$ cat src/rtl/bus_ctrl.sv
// ---------------------------------------------------------------------------
// bus_ctrl -- single-master system-bus controller
//
// Sits between the CPU memory port and two slaves (RAM and UART). Each CPU
// access is decoded into the RAM or UART region and forwarded with zero
// latency while idle. Read data is steered back from the slave that took the
// last read strobe. A UART write issued while the UART is busy is parked in
// hold registers and the CPU is stalled until the UART frees up, or until a
// timeout expires and the write is dropped.
//
// Ports
//   clk_i, rst_ni            clock, asynchronous active-low reset
//   cpu_addr_i/rstrb_i/
//   wmask_i/wdata_i          CPU request (nonzero wmask = write)
//   cpu_rdata_o              read data, valid the cycle after the strobe
//   cpu_wbusy_o/rbusy_o      CPU stalls
//   ram_*_o / ram_rdata_i    RAM slave port
//   uart_*_o / uart_rdata_i  UART slave port
//   uart_busy_i              UART transmitter busy
//   err_o                    sticky: unmapped access, read+write collision,
//                            or dropped UART write
// ---------------------------------------------------------------------------
module bus_ctrl #(
   parameter int IO_CTRL_BIT   = 22,
   parameter int UART_CTRL_BIT = 1,
   parameter int TIMEOUT       = 1024,
   parameter int TO_W          = 11
) (
   input  logic        clk_i,
   input  logic        rst_ni,
   input  logic [31:0] cpu_addr_i,
   input  logic        cpu_rstrb_i,
   input  logic [3:0]  cpu_wmask_i,
   input  logic [31:0] cpu_wdata_i,
   output logic [31:0] cpu_rdata_o,
   output logic        cpu_wbusy_o,
   output logic        cpu_rbusy_o,
   output logic [31:0] ram_addr_o,
   output logic        ram_rstrb_o,
   output logic [3:0]  ram_wmask_o,
   output logic [31:0] ram_wdata_o,
   input  logic [31:0] ram_rdata_i,
   output logic [31:0] uart_addr_o,
   output logic        uart_rstrb_o,
   output logic [3:0]  uart_wmask_o,
   output logic [31:0] uart_wdata_o,
   input  logic [31:0] uart_rdata_i,
   input  logic        uart_busy_i,
   output logic        err_o
);

   typedef enum logic {S_IDLE, S_WR_HOLD} state_t;
   typedef enum logic [1:0] {RD_NONE, RD_RAM, RD_UART} rdsel_t;

   state_t          r_state;
   rdsel_t          r_rd_sel;
   logic [TO_W-1:0] r_cnt;
   logic            r_err;
   logic [3:0]      r_hmask;
   logic [31:0]     r_hdata;
   logic [31:0]     r_haddr;

   logic w_idle;
   logic w_hold;
   logic w_ram_sel;
   logic w_uart_sel;
   logic w_unmapped;
   logic w_wr;
   logic w_rd;
   logic w_stall;
   logic w_limit;
   logic w_hold_busy;

   // Decode
   assign w_ram_sel  = ~cpu_addr_i[IO_CTRL_BIT];
   assign w_uart_sel = cpu_addr_i[IO_CTRL_BIT] & cpu_addr_i[UART_CTRL_BIT + 2];
   assign w_unmapped = ~w_ram_sel & ~w_uart_sel;
   assign w_wr       = |cpu_wmask_i;
   // A read that collides with a write is not forwarded.
   assign w_rd       = cpu_rstrb_i & ~w_wr;

   // Gating by rst_ni keeps every strobe and mask low for the whole time
   // reset is held, not just from the next edge.
   assign w_idle = rst_ni & (r_state == S_IDLE);
   assign w_hold = rst_ni & (r_state == S_WR_HOLD);

   assign w_stall     = w_idle & w_wr & w_uart_sel & uart_busy_i;
   assign w_limit     = (r_cnt == TO_W'(TIMEOUT - 1));
   // The hold cycle that releases (UART free or timeout) already lets the
   // CPU go, so the CPU retires its request on that edge.
   assign w_hold_busy = w_hold & uart_busy_i & ~w_limit;

   assign cpu_wbusy_o = w_stall | w_hold_busy;
   assign cpu_rbusy_o = w_hold_busy;

   // RAM side: address and data always follow the CPU; only strobes gate.
   assign ram_addr_o  = cpu_addr_i;
   assign ram_wdata_o = cpu_wdata_i;
   assign ram_rstrb_o = w_idle & w_rd & w_ram_sel;
   assign ram_wmask_o = (w_idle & w_ram_sel) ? cpu_wmask_i : 4'h0;

   // UART side: during hold the parked write replaces the CPU request.
   assign uart_addr_o  = w_hold ? r_haddr : cpu_addr_i;
   assign uart_wdata_o = w_hold ? r_hdata : cpu_wdata_i;
   assign uart_rstrb_o = w_idle & w_rd & w_uart_sel;

   always_comb begin
      uart_wmask_o = 4'h0;
      if (w_idle & w_uart_sel & ~uart_busy_i)
         uart_wmask_o = cpu_wmask_i;
      else if (w_hold & ~uart_busy_i)
         uart_wmask_o = r_hmask;
   end

   always_comb begin
      cpu_rdata_o = 32'h0;
      case (r_rd_sel)
         RD_RAM:  cpu_rdata_o = ram_rdata_i;
         RD_UART: cpu_rdata_o = uart_rdata_i;
         default: cpu_rdata_o = 32'h0;
      endcase
   end

   assign err_o = r_err;

   // Control FSM
   always_ff @(posedge clk_i or negedge rst_ni) begin
      if (!rst_ni) begin
         r_state  <= S_IDLE;
         r_rd_sel <= RD_NONE;
         r_cnt    <= '0;
         r_err    <= 1'b0;
      end else begin
         case (r_state)
            S_IDLE: begin
               if (cpu_rstrb_i) begin
                  if (w_wr | w_unmapped) r_rd_sel <= RD_NONE;
                  else if (w_ram_sel)    r_rd_sel <= RD_RAM;
                  else                   r_rd_sel <= RD_UART;
               end
               if ((cpu_rstrb_i | w_wr) & w_unmapped) r_err <= 1'b1;
               if (cpu_rstrb_i & w_wr)                r_err <= 1'b1;
               if (w_stall) begin
                  r_state <= S_WR_HOLD;
                  r_cnt   <= '0;
               end
            end
            S_WR_HOLD: begin
               r_cnt <= r_cnt + TO_W'(1);
               // A UART that frees up on the limit cycle still gets the write.
               if (!uart_busy_i) begin
                  r_state <= S_IDLE;
               end else if (w_limit) begin
                  r_state <= S_IDLE;
                  r_err   <= 1'b1;
               end
            end
            default: r_state <= S_IDLE;
         endcase
      end
   end

   // Hold registers for the parked UART write (data only, no reset needed)
   always_ff @(posedge clk_i) begin
      if (w_stall) begin
         r_hmask <= cpu_wmask_i;
         r_hdata <= cpu_wdata_i;
         r_haddr <= cpu_addr_i;
      end
   end

endmodule
$ cat config.mk
export PLATFORM = ihp-sg13g2
export DESIGN_NAME = bus_ctrl
export DESIGN_NICKNAME = d
export VERILOG_FILES = /design/src/rtl/bus_ctrl.sv
export SDC_FILE = /design/constraint.sdc
export NUM_CORES = 1
export LEC_CHECK = 0
export BUFFER_PORTS_ARGS = -buffer_cell sg13g2_buf_4
export CORE_UTILIZATION = 42
export CTS_CLUSTER_SIZE = 8
export DETAILED_ROUTE_END_ITERATION = 8
export PLACE_DENSITY_LB_ADDON = 0.08
export SYNTH_ARGS = -nofsm -noshare
export SYNTH_HDL_FRONTEND = slang
export SYNTH_SLANG_ARGS = --single-unit
$ cat constraint.sdc
create_clock -name clk_i -period 0.97 [get_ports clk_i]
set_input_delay 0.0485 -clock clk_i [delete_from_list [all_inputs] [get_ports clk_i]]
set_output_delay 0.0485 -clock clk_i [all_outputs]
set_load 0.01 [all_outputs]
# [Yosys cells after proc, flatten, opt, wreduce, memory -nomap -nowiden]
# Index checks and enable logic that the tools add are counted.
[classes] n_mux=19 reduce_logical=3 add_sub_neg=1 bitwise=28 eq_ne=7
[op_table] op="$mux 32" n=2
[op_table] op="$pmux 32 s2" n=1
[op_table] op="$pmux 11 s2" n=1
[op_table] op="$and 1x1->1" n=19
[op_table] op="$mux 4" n=3
[op_table] op="$add 11x1->11 const B" n=1
[op_table] op="$eq 11x10->1 const B" n=1
[op_table] op="$mux 11" n=1
[op_table] op="$mux 1" n=7
[op_table] op="$not 1->1" n=6
[op_table] op="$mux 2" n=2
[op_table] op="$ne 2x2->1 const B" n=2
[op_table] op="$pmux 1 s2" n=2
[op_table] op="$reduce_or 4->1" n=1
[op_table] op="$ne 3x1->1 const B" n=1
[op_table] op="$or 1x1->1" n=3
[op_table] op="$reduce_and 3->1" n=1
[op_table] op="$eq 2x1->1 const B" n=1
[op_table] op="$eq 2x2->1 const B" n=1
[op_table] op="$ne 2x1->1 const B" n=1
[op_table] op="$reduce_and 2->1" n=1
[word_totals] out_inout_bits=173 ff_bits=83 wordCells=65 in_bits=136

# [Longest topological paths before layout]
# Gate-level depths: netlist (run 1).
[logic_depth] depth_word=7 depth_mapped=7 depth_no_buf=4

# [Worst setup path after synthesis (run 1)]
# OpenSTA, ideal clock, no wires.
[synth_timing] kind="flip-flop to flip-flop" start="register r_state" end="register r_haddr[0]" setup_time_ns=0.118 arrival_ns=0.908 synth_period_minus_slack_ns=1.026 path_slack_ns=-0.056 path_stages_with_launch=8 required_time_ns=0.852 n_path_buf=3 path_cell_list="dfrbpq_1 -> buf_8 -> inv_4 -> nand4_1 -> or3_1 -> buf_8 -> buf_16 -> mux2_1"
[synth_via] elab_chain_len=5
[synth_lines] item="from (decl)" line_no="55" rtl="state_t r_state;"
[synth_lines] item="from (signal assigned)" line_no="129" rtl="r_state <= S_IDLE;"
[synth_lines] item="from (signal assigned)" line_no="144" rtl="r_state <= S_WR_HOLD;"
[synth_lines] item="from (signal assigned)" line_no="152" rtl="r_state <= S_IDLE;"
[synth_lines] item="$not 1->1"
[synth_lines] item="$and 1x1->1" line_no="84" rtl="assign w_idle = rst_ni & (r_state == S_IDLE);"
[synth_lines] item="$and 1x1->1 (3 in series)" line_no="87" rtl="assign w_stall = w_idle & w_wr & w_uart_sel & uart_busy_i;"
[synth_lines] item="to (signal assigned)" line_no="168" rtl="r_haddr <= cpu_addr_i;"
[synth_lines] item="to (decl)" line_no="61" rtl="logic [31:0] r_haddr;"
# Every way passes these cells.
# A chain may end at the register's enable or synchronous reset.

# [Worst setup path after layout (run 1)]
[layout_timing] start="register r_cnt[1]" end="output cpu_wbusy_o"
[layout_via] elab_chain_len=4
[layout_lines] item="from (decl)" line_no="57" rtl="logic [TO_W-1:0] r_cnt;"
[layout_lines] item="from (signal assigned)" line_no="149" rtl="r_cnt <= r_cnt + TO_W'(1);"
[layout_lines] item="$eq 11x10->1" line_no="88" rtl="assign w_limit = (r_cnt == TO_W'(TIMEOUT - 1));"
[layout_lines] item="$not 1->1" line_no="91" rtl="assign w_hold_busy = w_hold & uart_busy_i & ~w_limit;"
[layout_lines] item="$and 1x1->1" line_no="91"
[layout_lines] item="$or 1x1->1" line_no="93" rtl="assign cpu_wbusy_o = w_stall | w_hold_busy;"
[layout_lines] item="to (decl)" line_no="36" rtl="output logic cpu_wbusy_o,"
# Every way passes these cells.

==> results by stage, run 1 <==
Run status:
- The flow ran to the end, but the final reports show violations.
- The checks that failed: fanout limit, setup timing.

Pwr:
- The worst-case IR drop observed on VDD is 20,000 uV.
- The analysis attributes to cell leakage a power of 463 nW.
- The total power of the final layout is 11.7 mW.
- Dividing total power by cell area gives a power density of 649 mW/mm^2.

Clock tree:
- No sink is reached through more buffers than the 2 on the longest clock path.
- Clock-pin slew was measured on the worst setup and hold paths at 0.03 ns.
- The clock reaches the later pin of the worst-skew pair after 0.30 ns.
- The CTS tree is done.
- In this run the number of H-tree levels came out at 4.
- The tree is rooted in a buf_8.
- CTS saw 83 sinks.
- In this run, CTS created clock tree buffers numbering 17.

Logic synthesis:
- The fraction of post-synthesis cell area in the top cell type by area is 45.6%.
- The biggest area contributor in the post-synthesis netlist is dfrbpq_1.
- The synthesized instance count is 467.
- The total standard cell area after synthesis is 0.00891 sq mm.
- Yosys instantiated no cell more often than mux2_1.
- By area the synthesized netlist is led by dfrbpq_1, mux2_1, buf_1.
- Sorting the synthesized cells by how often they occur yields mux2_1, dfrbpq_1, buf_1.
- The top flip-flop cell by instance count after synthesis is dfrbpq_1.
- Dividing the synthesized area by the synthesized cell count gives 19.1 sq um.
- The number of synthesized register bits is 83.
- The number of different library cells used by synthesis comes to 29.
- The total number of yosys warnings is 1.
- The portion of the post-synthesis area used by sequential elements is 45.6%.

Global routing:
- The total overflow left after global routing is 0.
- The first global-routing pass estimated 41.9 mm of wire.
- The combined global-route utilization of all metal layers is 11.5%.
- The initial antenna violation count came to 0.
- The largest net degree at the start of global routing is 17.
- The via count of the first global-routing pass is 5,278.

Route:
- The number of iterations in the first detailed-routing pass is 4.
- After the first detailed-routing iteration, the DRC count stood at 270.
- Summed over all layers, the routed wires come to 30.0 mm.
- For this block, the via count after detailed routing is 5,035.
- Using the TritonRoute via totals, the vias-per-cell ratio works out to 5.27.
- The detail route stage leaves a number of antenna-violating nets equal to 0.
- After detailed routing, the number of remaining DRC violations is 0.
- After detailed routing, the average wire length per cell comes to 31.4 um.

Finish:
- The post-layout instance count excluding filler cells is 955.
- The antenna cell count is 0.
- The area growth from synthesis to layout is 102%.
- The final instance area is 0.0180 sq mm.
- For this run, the share of the core covered by cells in the final layout is 86.4%.
- The final net count is 1,080.
- The post-route netlist has 45.8% of its cells at a drive strength greater than 1.

STA:
- The number of slew-limit violations in the final report is 0.
- Setup repair after global routing could not meet its margin everywhere.
- The max-fanout violation count is 1.
- Of the available clock period, the critical path in the final layout requires 129%.
- The minimum clock period is 1.25 ns.
- For the pin with the worst max-slew slack, the measured transition is 0.234 ns.
- The worst pin sits at a relative slew slack of 90.7%.
- The number of setup violations in the final report is 181.
- The final number of hold-violating endpoints is 0.
- The clock skew is 0.00927 ns.
- Static timing analysis puts the maximum clock frequency at 801 MHz.
- The final critical-path setup slack is -0.278 ns.

Worst setup path:
- STA puts the critical path data required time at 0.92 ns.
- In this run the worst path has a maximum fanout of 2.
- The arrival time at the worst endpoint is 1.20 ns.
- The startpoint type of the worst setup path is a flop.
- The worst setup path is captured at a primary output.
- The type of the worst setup path is flop to primary output.

Floorplan:
- The die covers 0.0326 sq mm.
- The die is 181 um tall.
- The total area inside the core boundary comes to 0.0208 sq mm.
- The starting density of the core is 42.8%.
- 309 I/O pins were placed.
- The tap cell count is 0.
- The die width is 181 um.
- The number of core rows is 38.

Worst hold path:
- The kind of path behind the tightest hold check is input port to flop.

Placement:
- After detailed placement, the total cell area comes to 0.0138 sq mm.
- During placement, the flow inserted port buffers numbering 308.
- Once detailed placement completed, the half-perimeter wirelength came to 20.8 mm.
- The number of placed instances, taps included, is 826.
- At the end of routability-driven placement, the weighted congestion stood at 0.630.

Flow run:
- Across the run, the number of max-cap violations was 0.
[worst max-delay path, cell delays in order (launching register included)]
cell and delay (ns):
dfrbpq_2 0.19, nand4_1 0.18, or4_1 0.23, and4_1 0.12, nand2b_1 0.09, buf_4 0.09
[final timing paths]
kind,start,end,slack [ns],cells after the start
worst max-delay path,r_cnt[1]$_DFFE_PN0P_,cpu_wbusy_o,-0.28,5
worst min-delay path,cpu_wmask_i[3],r_hmask[3]$_DFFE_PP_,0.06,3
worst max register to register,r_state$_DFF_PN0_,r_haddr[10]$_DFFE_PP_,-0.23,9
worst min register to register,r_haddr[3]$_DFFE_PP_,r_haddr[3]$_DFFE_PP_,0.29,1
max in group asynchronous,rst_ni,r_cnt[2]$_DFFE_PN0P_,0.34,4
min in group asynchronous,rst_ni,err_o$_DFFE_PN0P_,0.08,2
[cell families (layout without fill, tap and decap cells)]
logic type / after synthesis / count (layout) / synth area share (%)
muxes: 130 / 130 / 26.5
buffers and inverters: 130 / 551 / 13.6
DFF: 83 / 83 / 45.6
and+or+nand+nor: 62 / 62 / 6.50
AOI/OAI and AO/OA: 58 / 58 / 7.16
xor gates and xnor gates: 3 / 3 / 0.489
other: 1 / 68 / 0.0815
[cells in the final DEF, fill, tap and decap left out, drive strengths merged, types with 3 or more instances in the layout]
master and count:
a21o 13, a21oi 6, a22oi 33, and2 10, and4 3, buf 438
dfrbpq 83, dlygate4sd3 64, inv 49, mux2 130, nand2 12, nand2b 5
nand3 5, nand4 4, nor2 5, nor2b 3, nor3 7, nor4 3
o21ai 6, tiehi 68
[layout make-up]
| class | count | area [sq um] |
|---|---|---|
| Tie cell | 68 | 494 |
| Fill cell | 534 | 2830 |
| Multi-Input combinational cell | 253 | 3710 |
| Clock buffer | 17 | 749 |
| Timing Repair Buffer | 485 | 8680 |
| Sequential cell | 83 | 4080 |
| Clock inverter | 13 | 70.8 |
| Inverter | 36 | 212 |
[layer usage]
layer	routed length (um)	up-vias	GRT usage [%]
Metal2	16300	2383	29.2
Metal1	-	2537	-
Metal3	12900	111	17.7
Metal4	753	4	0.273
Metal5	6	-	0
[stage by stage]
step | setup TNS, ns | hold WS [ns] | setup slack (ns)
floorplan | -3.56 | 0.146 | -0.0559
global placement | -3.74 | 0.230 | -0.0812
detailed placement | -7.03 | 0.232 | -0.117
CTS | -30.16 | 0.0529 | -0.251
global route | -46.81 | 0.0642 | -0.380
finish | -34.52 | 0.0634 | -0.278
[power breakdown]
part | internal, mW | switching, mW
clock | 2.51 | 1.13
sequential | 5.49 | 0.251
combinational | 1.55 | 0.757
[flip-flops by register name, indices dropped and copies added (netlist names)]
| register | flops |
|---|---|
| r_state | 1 |
| r_rd_sel | 2 |
| err_o | 1 |
| r_haddr | 32 |
| r_cnt | 11 |
| r_hmask | 4 |
| r_hdata | 32 |
[what timing repair did]
action | in CTS | in global routing
hold endpoints to repair | 64 | 0
pin swaps | 44 | 25
setup buffers | 20 | 22
endpoints found under the setup margin | 176 | 188
hold buffers | 64 | 0
resized for setup | 147 | 71
Note: power is estimated with default switching activity, not from simulation.
==> inputs of run 2 (changes only) <==
Settings changed: CORE_ASPECT_RATIO from default to 1.5.
==> run 2 against run 1 <==
The run still ends with fanout limit, setup timing unresolved. Fmax about the same. Sequential power about the same. Global-route usage down 0.33 points. Flip-flop and latch count unchanged. Final area down 6.9%. Combinational power down 8.7%. Total power down 2.0%. Worst hold slack worse by 0.023 ns. Count of clock-buffer cells in the layout unchanged. Via count down 2.7%. Register-to-register slack worse by 0.04 ns. Critical path depth up 2. Critical path type unchanged.
==> results by stage, run 2 (synthesized netlist as in run 1, its figures left out) <==
STA:
- The clock skew is 0.00718 ns (-0.00209 ns).
- The final hold slack came to 0.0408 ns (-0.0226 ns).
- The number of slew-limit violations in the final report is 0 (unchanged).
- Setup repair after global routing could not meet its margin everywhere.
- The final critical-path setup slack came to -0.278 ns (+0.000279 ns).
- The transition time at the pin with the least slew margin is 0.209 ns (-0.0246 ns).
- The maximum clock frequency came to 801 MHz (about the same).
- The relative slew slack is 91.6% (+0.98 points).
- The minimum clock period is 1.25 ns (-0.000279 ns).
- The number of setup violations in the final report is 180 (-0.55%).
- The max-fanout violation count is 1 (unchanged).
- The final period utilization came to 129% (about the same).
- The final number of hold-violating endpoints is 0 (unchanged).

Clock tree:
- The clock latency on the worst-skew pair is 0.30 ns (about the same).
- The CTS clock-pin slew for the worst setup and hold paths was 0.03 ns (about the same).
- The maximum buffer depth of the clock tree came to 2 (unchanged).
- The number of levels the H-tree was split into is 4 (unchanged).
- The total CTS buffers is 17 (unchanged).
- Clock tree synthesis selected as its root buffer the cell buf_8.
- The clock net sink count is 83 (unchanged).
- TritonCTS built the clock tree.

Worst setup path:
- The endpoint identified for the worst register-to-register timing path is r_hdata[16]$_DFFE_PP_.
- The path depth of the worst reg2reg path came to 9 (unchanged).
- The source of the worst register-to-register timing path is r_state$_DFF_PN0_.
- The biggest fanout along the worst timing path is 4 (+2).
- The arrival time at the worst endpoint is 1.20 ns (about the same).
- The worst setup path is captured at a primary output.
- The worst setup path endpoint is uart_addr_o[22].
- In this run the worst setup path begins at r_state$_DFF_PN0_.
- The required time of the critical path is 0.92 ns (about the same).
- The critical path in this run is classified as flop to primary output.
- The register-to-register setup slack came to -0.27 ns (-0.04 ns).
- The worst setup path is launched from a flop.

Global routing:
- The initial antenna violation count is 0 (unchanged).
- The largest net degree at the start of global routing is 17 (unchanged).
- The combined global-route utilization of all metal layers is 11.1% (-0.33 points).
- The first-pass GRT wire length was 40.0 mm (-4.4%).
- The via count of the first global-routing pass came to 5,095 (-3.5%).
- The total congestion overflow after global routing was 0 (unchanged).

Route:
- The mean number of vias per cell is 5.18 (-1.8%).
- The detailed router used layers up to and including Metal5.
- The post-detailed-route wirelength per cell is 30.1 um (-4.1%).
- The total detailed-routing wirelength is 28.5 mm (-5.0%).
- The number of DRC markers after the initial detailed-route iteration came to 220 (-19%).
- The length of routed Metal3 wiring is 12.2 mm (-5.8%).
- The number of DRC violations after detailed routing is 0 (unchanged).
- The length of routed wiring on Metal2 is 15.4 mm (-5.5%).
- The number of iterations in the first detailed-routing pass is 4 (unchanged).
- The post-detailed-route count of antenna-violating nets is 0 (unchanged).
- The number of vias in the routed layout is 4,900 (-2.7%).
- The wire length on Metal4 is 886 um (+18%).

Pwr:
- The sequential share of power is 50.1% (+1.0 points).
- The internal power consumption is 9.39 mW (-1.6%).
- The combinational cell fraction of total power is 18.3% (-1.4 points).
- The part of the total power dissipated in the clock network is 31.6% (+0.5 points).
- The leakage power is 470 nW (+1.5%).
- The power density of the placed cells is 684 mW/mm^2 (+5.3%).
- The switching share of power is 18.0% (-0.30 points).
- The worst-case vdd ir drop was 9580 uV (-52%).
- The net switching component of the power is 2.06 mW (-3.6%).

Floorplan:
- The area of the die came to 0.0328 sq mm (+0.65%).
- The number of placed I/O pins came to 309 (unchanged).
- The tap cell count is 0 (unchanged).
- The starting density of the core came to 43.2% (+0.43 points).
- The die height came to 213 um (+18%).
- The die width is 154 um (-15%).
- The area of the core region is 0.0206 sq mm (-0.99%).
- The number of core rows was 46 (+21%).

Finish:
- Relative to the synthesized area, the layout overhead comes to 87.9%.
- The area of the multi-input gates is 0.00367 sq mm (-0.93%).
- The largest registers in the layout are r_haddr x32, r_hdata x32, r_cnt x11.
- The sequential cell area is 0.00408 sq mm (about the same).
- The fraction of layout cells with a size suffix above 1 is 44.3% (-1.5 points).
- The layout filler cell count is 704 (+32%).
- The final net count came to 1,071 (-0.83%).
- Leaving out fill and tap cells, the most frequent cell in the layout is buf_4.
- The core occupancy in the finished layout was 81.2% (-5.2 points).
- In the layout the commonest cells are buf_4, mux2_1, dfrbpq_1.
- The antenna cell count came to 0 (unchanged).
- The final instance area came to 0.0167 sq mm (-6.9%).

Flow run:
- The count of maximum capacitance violations was 0 (unchanged).

Placement:
- The routability congestion estimate from global placement came to 0.601 (-4.7%).
- The standard cell area after detailed placement is 0.0136 sq mm (-1.3%).
- The placed wire-length estimate was 21.5 mm (+3.3%).
- The total of buffers placed on input and output ports is 308 (unchanged).

Run status:
- The final reports fail on fanout limit, setup timing.
- The run finished, with violations left.

Worst hold path:
- In this run the worst hold path is classified as input port to flop.
- The number of stages on the worst hold path is 4 (+1).
-- run 2: changes by cell type in the layout (fill, tap and decap cells not counted), moves of 2 or more --
| cell | delta |
|---|---|
| a21oi_1 | +2 |
| inv_1 | +2 |
| buf_8 | -38 |
| buf_16 | -23 |
| buf_4 | +50 |
| nor4_2 | -2 |
| inv_2 | -2 |
| buf_2 | -2 |
| nor4_1 | +2 |
| a21oi_2 | -2 |
| buf_1 | +5 |
-- run 2: stage by stage --
step	power [mW]	cells	setup slack (ns)	setup TNS (ns)
2_1_floorplan	6.51	534	-0.0559	-3.56
3_3_place_gp	7.40	826	-0.0537	-2.24
3_5_place_dp	7.47	827	-0.381	-12.98
4_1_cts	11.4	932	-0.268	-29.82
5_1_grt	11.8	946	-0.366	-48.60
6_report	11.4	946	-0.278	-35.03
-- run 2: worst min path at each step --
| stage | end | slack [ns] | from |
|---|---|---|---|
| floorplan | err_o$_DFFE_PN0P_ | 0.15 | rst_ni |
| global placement | ram_wdata_o[5] | 0.23 | cpu_wdata_i[5] |
| detailed placement | ram_addr_o[0] | 0.23 | cpu_addr_i[0] |
| CTS | r_rd_sel[0]$_DFFE_PN0P_ | 0.01 | cpu_rstrb_i |
| global route | r_rd_sel[0]$_DFFE_PN0P_ | 0.03 | cpu_rstrb_i |
| finish | r_rd_sel[0]$_DFFE_PN0P_ | 0.04 | cpu_rstrb_i |
-- run 2: power groups by stage --
stage / Clock (mW) / Combinational (mW) / Sequential [mW]
final: 3.62 / 2.10 / 5.73
after detailed placement: 0 / 1.71 / 5.76
after global placement: 0 / 1.67 / 5.73
after global routing: 3.81 / 2.23 / 5.79
after CTS: 3.68 / 1.97 / 5.73
after floorplan: 0 / 0.848 / 5.67
-- run 2: final cells by class --
class	instances	area share (%)
repair buffers	476	44.6
flip-flops and latches	83	24.4
multi-input cells	253	21.9
clock buffers	17	4.48
tie cells	68	2.95
inverters	36	1.25
clock inverters	13	0.423
-- run 2: metal layers --
metal / vias to the layer above / global-route usage (%)
Metal1: 2517 / -
Metal2: 2239 / 29.1
Metal3: 138 / 16.8
Metal4: 6 / 0.139
Metal5: - / 0
-- run 2: critical path: stages, from the launching register on --
cell	delay, ns
dfrbpq_2	0.19
buf_1	0.12
nand2_2	0.10
buf_4	0.10
buf_8	0.07
buf_1	0.07
mux2_1	0.16
buf_8	0.09
-- run 2: timing repair --
item,4_1_cts,5_1_grt
hold buffers,63,0
endpoints found under the setup margin,179,184
setup buffers,14,16
pin swaps,32,28
endpoints found under the hold margin,63,0
gates resized for setup,87,56
==> inputs of run 3 (changes only) <==
Settings changed: SETUP_SLACK_MARGIN from default to 0.2.
==> run 3 against run 2 <==
The flow still finishes with violations (fanout limit, setup timing). Via count down 0.24%. First-iteration DRC count rose by 15%. Register-to-register slack worse by 0.03 ns. Critical path depth increased by 2. Sequential power about the same. Final area is 0.98% higher. Core utilization rose by 0.79 points. Worst setup slack got worse by 0.019 ns. Die area unchanged. Clock skew shrank 0.0036 ns.
==> results by stage, run 3 (synthesized netlist as in run 1, its figures left out) <==
Run status:
- The run finished, with violations left.
- The checks that failed: fanout limit, setup timing.

Global routing:
- The initial antenna violation count is 0 (unchanged).
- The largest net degree at the start of global routing was 17 (unchanged).
- The combined global-route utilization of all metal layers is 11.0% (-0.12 points).
- The first-pass GRT wire length is 39.5 mm (-1.3%).
- The via count of the first global-routing pass is 5,024 (-1.4%).
- The total congestion overflow after global routing is 0 (unchanged).

Floorplan:
- The number of placed I/O pins was 309 (unchanged).
- The number of core rows is 46 (unchanged).
- The tap cell count is 0 (unchanged).
- The die height is 213 um (unchanged).
- The area of the core region is 0.0206 sq mm (unchanged).
- The area of the die is 0.0328 sq mm (unchanged).
- The die width is 154 um (unchanged).
- The starting density of the core is 43.2% (unchanged).

STA:
- The minimum clock period is 1.27 ns (+0.0195 ns).
- The final critical-path setup slack is -0.297 ns (-0.0195 ns).
- The final period utilization is 131% (+2.0 points).
- The number of setup violations in the final report was 182 (+1.1%).
- The max-fanout violation count is 1 (unchanged).
- The final number of hold-violating endpoints is 0 (unchanged).
- The relative slew slack was 90.9% (-0.76 points).
- Setup repair after global routing could not meet its margin everywhere.
- The maximum clock frequency is 789 MHz (-1.5%).
- The number of slew-limit violations in the final report is 0 (unchanged).
- The transition time at the pin with the least slew margin is 0.228 ns (+0.0190 ns).
- The final hold slack is 0.0132 ns (-0.0276 ns).
- The clock skew is 0.00362 ns (-0.00357 ns).
- The total negative slack came to -37.57 ns (-2.54 ns).

Pwr:
- The power density of the placed cells is 677 mW/mm^2 (-0.99%).
- The leakage power is 466 nW (-1.0%).
- The worst-case vdd ir drop is 9320 uV (-2.7%).

Route:
- The wire length on Metal4 is 1.11 mm (+26%).
- The mean number of vias per cell is 5.12 (-1.1%).
- The number of vias in the routed layout was 4,888 (-0.24%).
- The length of routed wiring on Metal2 is 15.5 mm (+0.37%).
- The number of DRC violations after detailed routing is 0 (unchanged).
- The length of routed Metal3 wiring was 11.7 mm (-3.6%).
- The post-detailed-route count of antenna-violating nets is 0 (unchanged).
- The number of DRC markers after the initial detailed-route iteration is 253 (+15%).
- The total detailed-routing wirelength is 28.4 mm (-0.58%).
- The number of iterations in the first detailed-routing pass is 5 (+1).
- The post-detailed-route wirelength per cell is 29.7 um (-1.4%).

Worst setup path:
- The required time of the critical path is 1.14 ns (+0.22 ns).
- The worst setup path is captured at a flop.
- The critical path in this run is classified as flop to flop.
- The critical path goes through inv_4 -> nand4_1 -> or3_1 -> buf_8 -> buf_16 -> buf_1 -> buf_16 -> buf_8 -> mux2_1.
- The critical path's largest stage delay is 0.21 ns (+0.02 ns).
- The biggest fanout along the worst timing path is 8 (+4).
- STA classifies the critical path startpoint as a flop.
- The arrival time at the worst endpoint is 1.44 ns (+0.24 ns).
- On the critical path, the stage with the largest delay is an instance of or3_1.
- The total buffers and inverters traversed by the critical path is 6 (+1).
- The cell type group with the largest total delay on the critical path is buffers and inverters.

Clock tree:
- The number of levels the H-tree was split into is 4 (unchanged).
- The clock net sink count was 83 (unchanged).
- The maximum buffer depth of the clock tree is 2 (unchanged).
- The cell at the root of the clock tree is buf_8.
- The clock latency on the worst-skew pair came to 0.29 ns (about the same).
- TritonCTS built the clock tree.
- The total CTS buffers came to 17 (unchanged).
- The CTS clock-pin slew for the worst setup and hold paths is 0.03 ns (about the same).

Finish:
- The final instance area is 0.0169 sq mm (+0.98%).
- The final net count is 1,079 (+0.75%).
- In the final layout, the registers with the most flip-flops are r_haddr x32, r_hdata x32, r_cnt x11.
- The layout filler cell count is 686 (-2.6%).
- The antenna cell count was 0 (unchanged).
- The sequential cell area was 0.00407 sq mm (-0.18%).
- The area growth from synthesis to layout is 89.8%.
- The fraction of layout cells with a size suffix above 1 was 44.2% (-0.057 points).
- The library cells used most frequently in the layout, excluding fill and tap cells, are buf_4, mux2_1, dfrbpq_1.
- The area of the multi-input gates is 0.00370 sq mm (+0.79%).
- The most common library cell in the layout ignoring fill and taps is buf_4.

Placement:
- The standard cell area after detailed placement is 0.0137 sq mm (+0.65%).
- The routability congestion estimate from global placement was 0.599 (-0.25%).
- The worst setup timing slack at the placement stage came to -0.341 ns (+0.0404 ns).
- The total of buffers placed on input and output ports is 308 (unchanged).
- The placed wire-length estimate is 21.2 mm (-1.2%).

Flow run:
- The count of maximum capacitance violations is 0 (unchanged).

Worst hold path:
- The tightest min-delay check is of the input port to flop type.
## run 3: worst paths after layout
kind	slack (ns)	from	cells past startpoint	endpoint
worst min register to register	0.29	r_haddr[3]$_DFFE_PP_	1	r_haddr[3]$_DFFE_PP_
worst max register to register	-0.30	r_state$_DFF_PN0_	9	r_haddr[27]$_DFFE_PP_
max in group asynchronous	0.58	rst_ni	3	r_cnt[9]$_DFFE_PN0P_
worst min-delay path	0.01	cpu_rstrb_i	4	r_rd_sel[0]$_DFFE_PN0P_
worst max-delay path	-0.30	r_state$_DFF_PN0_	9	r_haddr[27]$_DFFE_PP_
min in group asynchronous	0.09	rst_ni	2	r_rd_sel[1]$_DFFE_PN0P_
## run 3: area by class of cell
type,instances,area share (%)
repair buffers,484,45.0
flip-flops and latches,83,24.1
multi-input cells,253,21.9
clock buffers,17,4.43
tie cells,68,2.92
inverters,36,1.26
clock inverters,13,0.419
## run 3: per-stage QoR
stage / std cells / util [%] / power [mW]
finish: 954 / 82.0 / 11.4
global route: 954 / 82.0 / 11.8
CTS: 936 / 79.4 / 11.4
detailed placement: 821 / 66.4 / 7.48
global placement: 820 / 66.4 / 7.41
floorplan: 534 / - / 6.53
## run 3: worst min-delay path, stage by stage
cell	delay, ns
buf_4	0.07
nand2_2	0.05
nor3_2	0.04
a21o_1	0.07
## run 3: what timing repair did
item / 4_1_cts / 5_1_grt
endpoints found under the setup margin: 191 / 191
setup buffers: 22 / 18
gates resized for setup: 83 / 58
endpoints found under the hold margin: 63 / 0
hold buffers: 63 / 0
pin swaps: 36 / 31
## run 3: per-layer routing
layer   track usage, %  part of all wire, %  vias to the layer above
Metal5               0                    0                        -
Metal4           0.264                  3.9                        0
Metal3            16.3                   41                      162
Metal2            29.0                   55                     2188
Metal1               -                    -                     2538
## run 3: power by group
part / internal [mW] / switching (mW)
Clock: 2.51 / 1.11
Combinational: 1.39 / 0.708
Sequential: 5.48 / 0.242
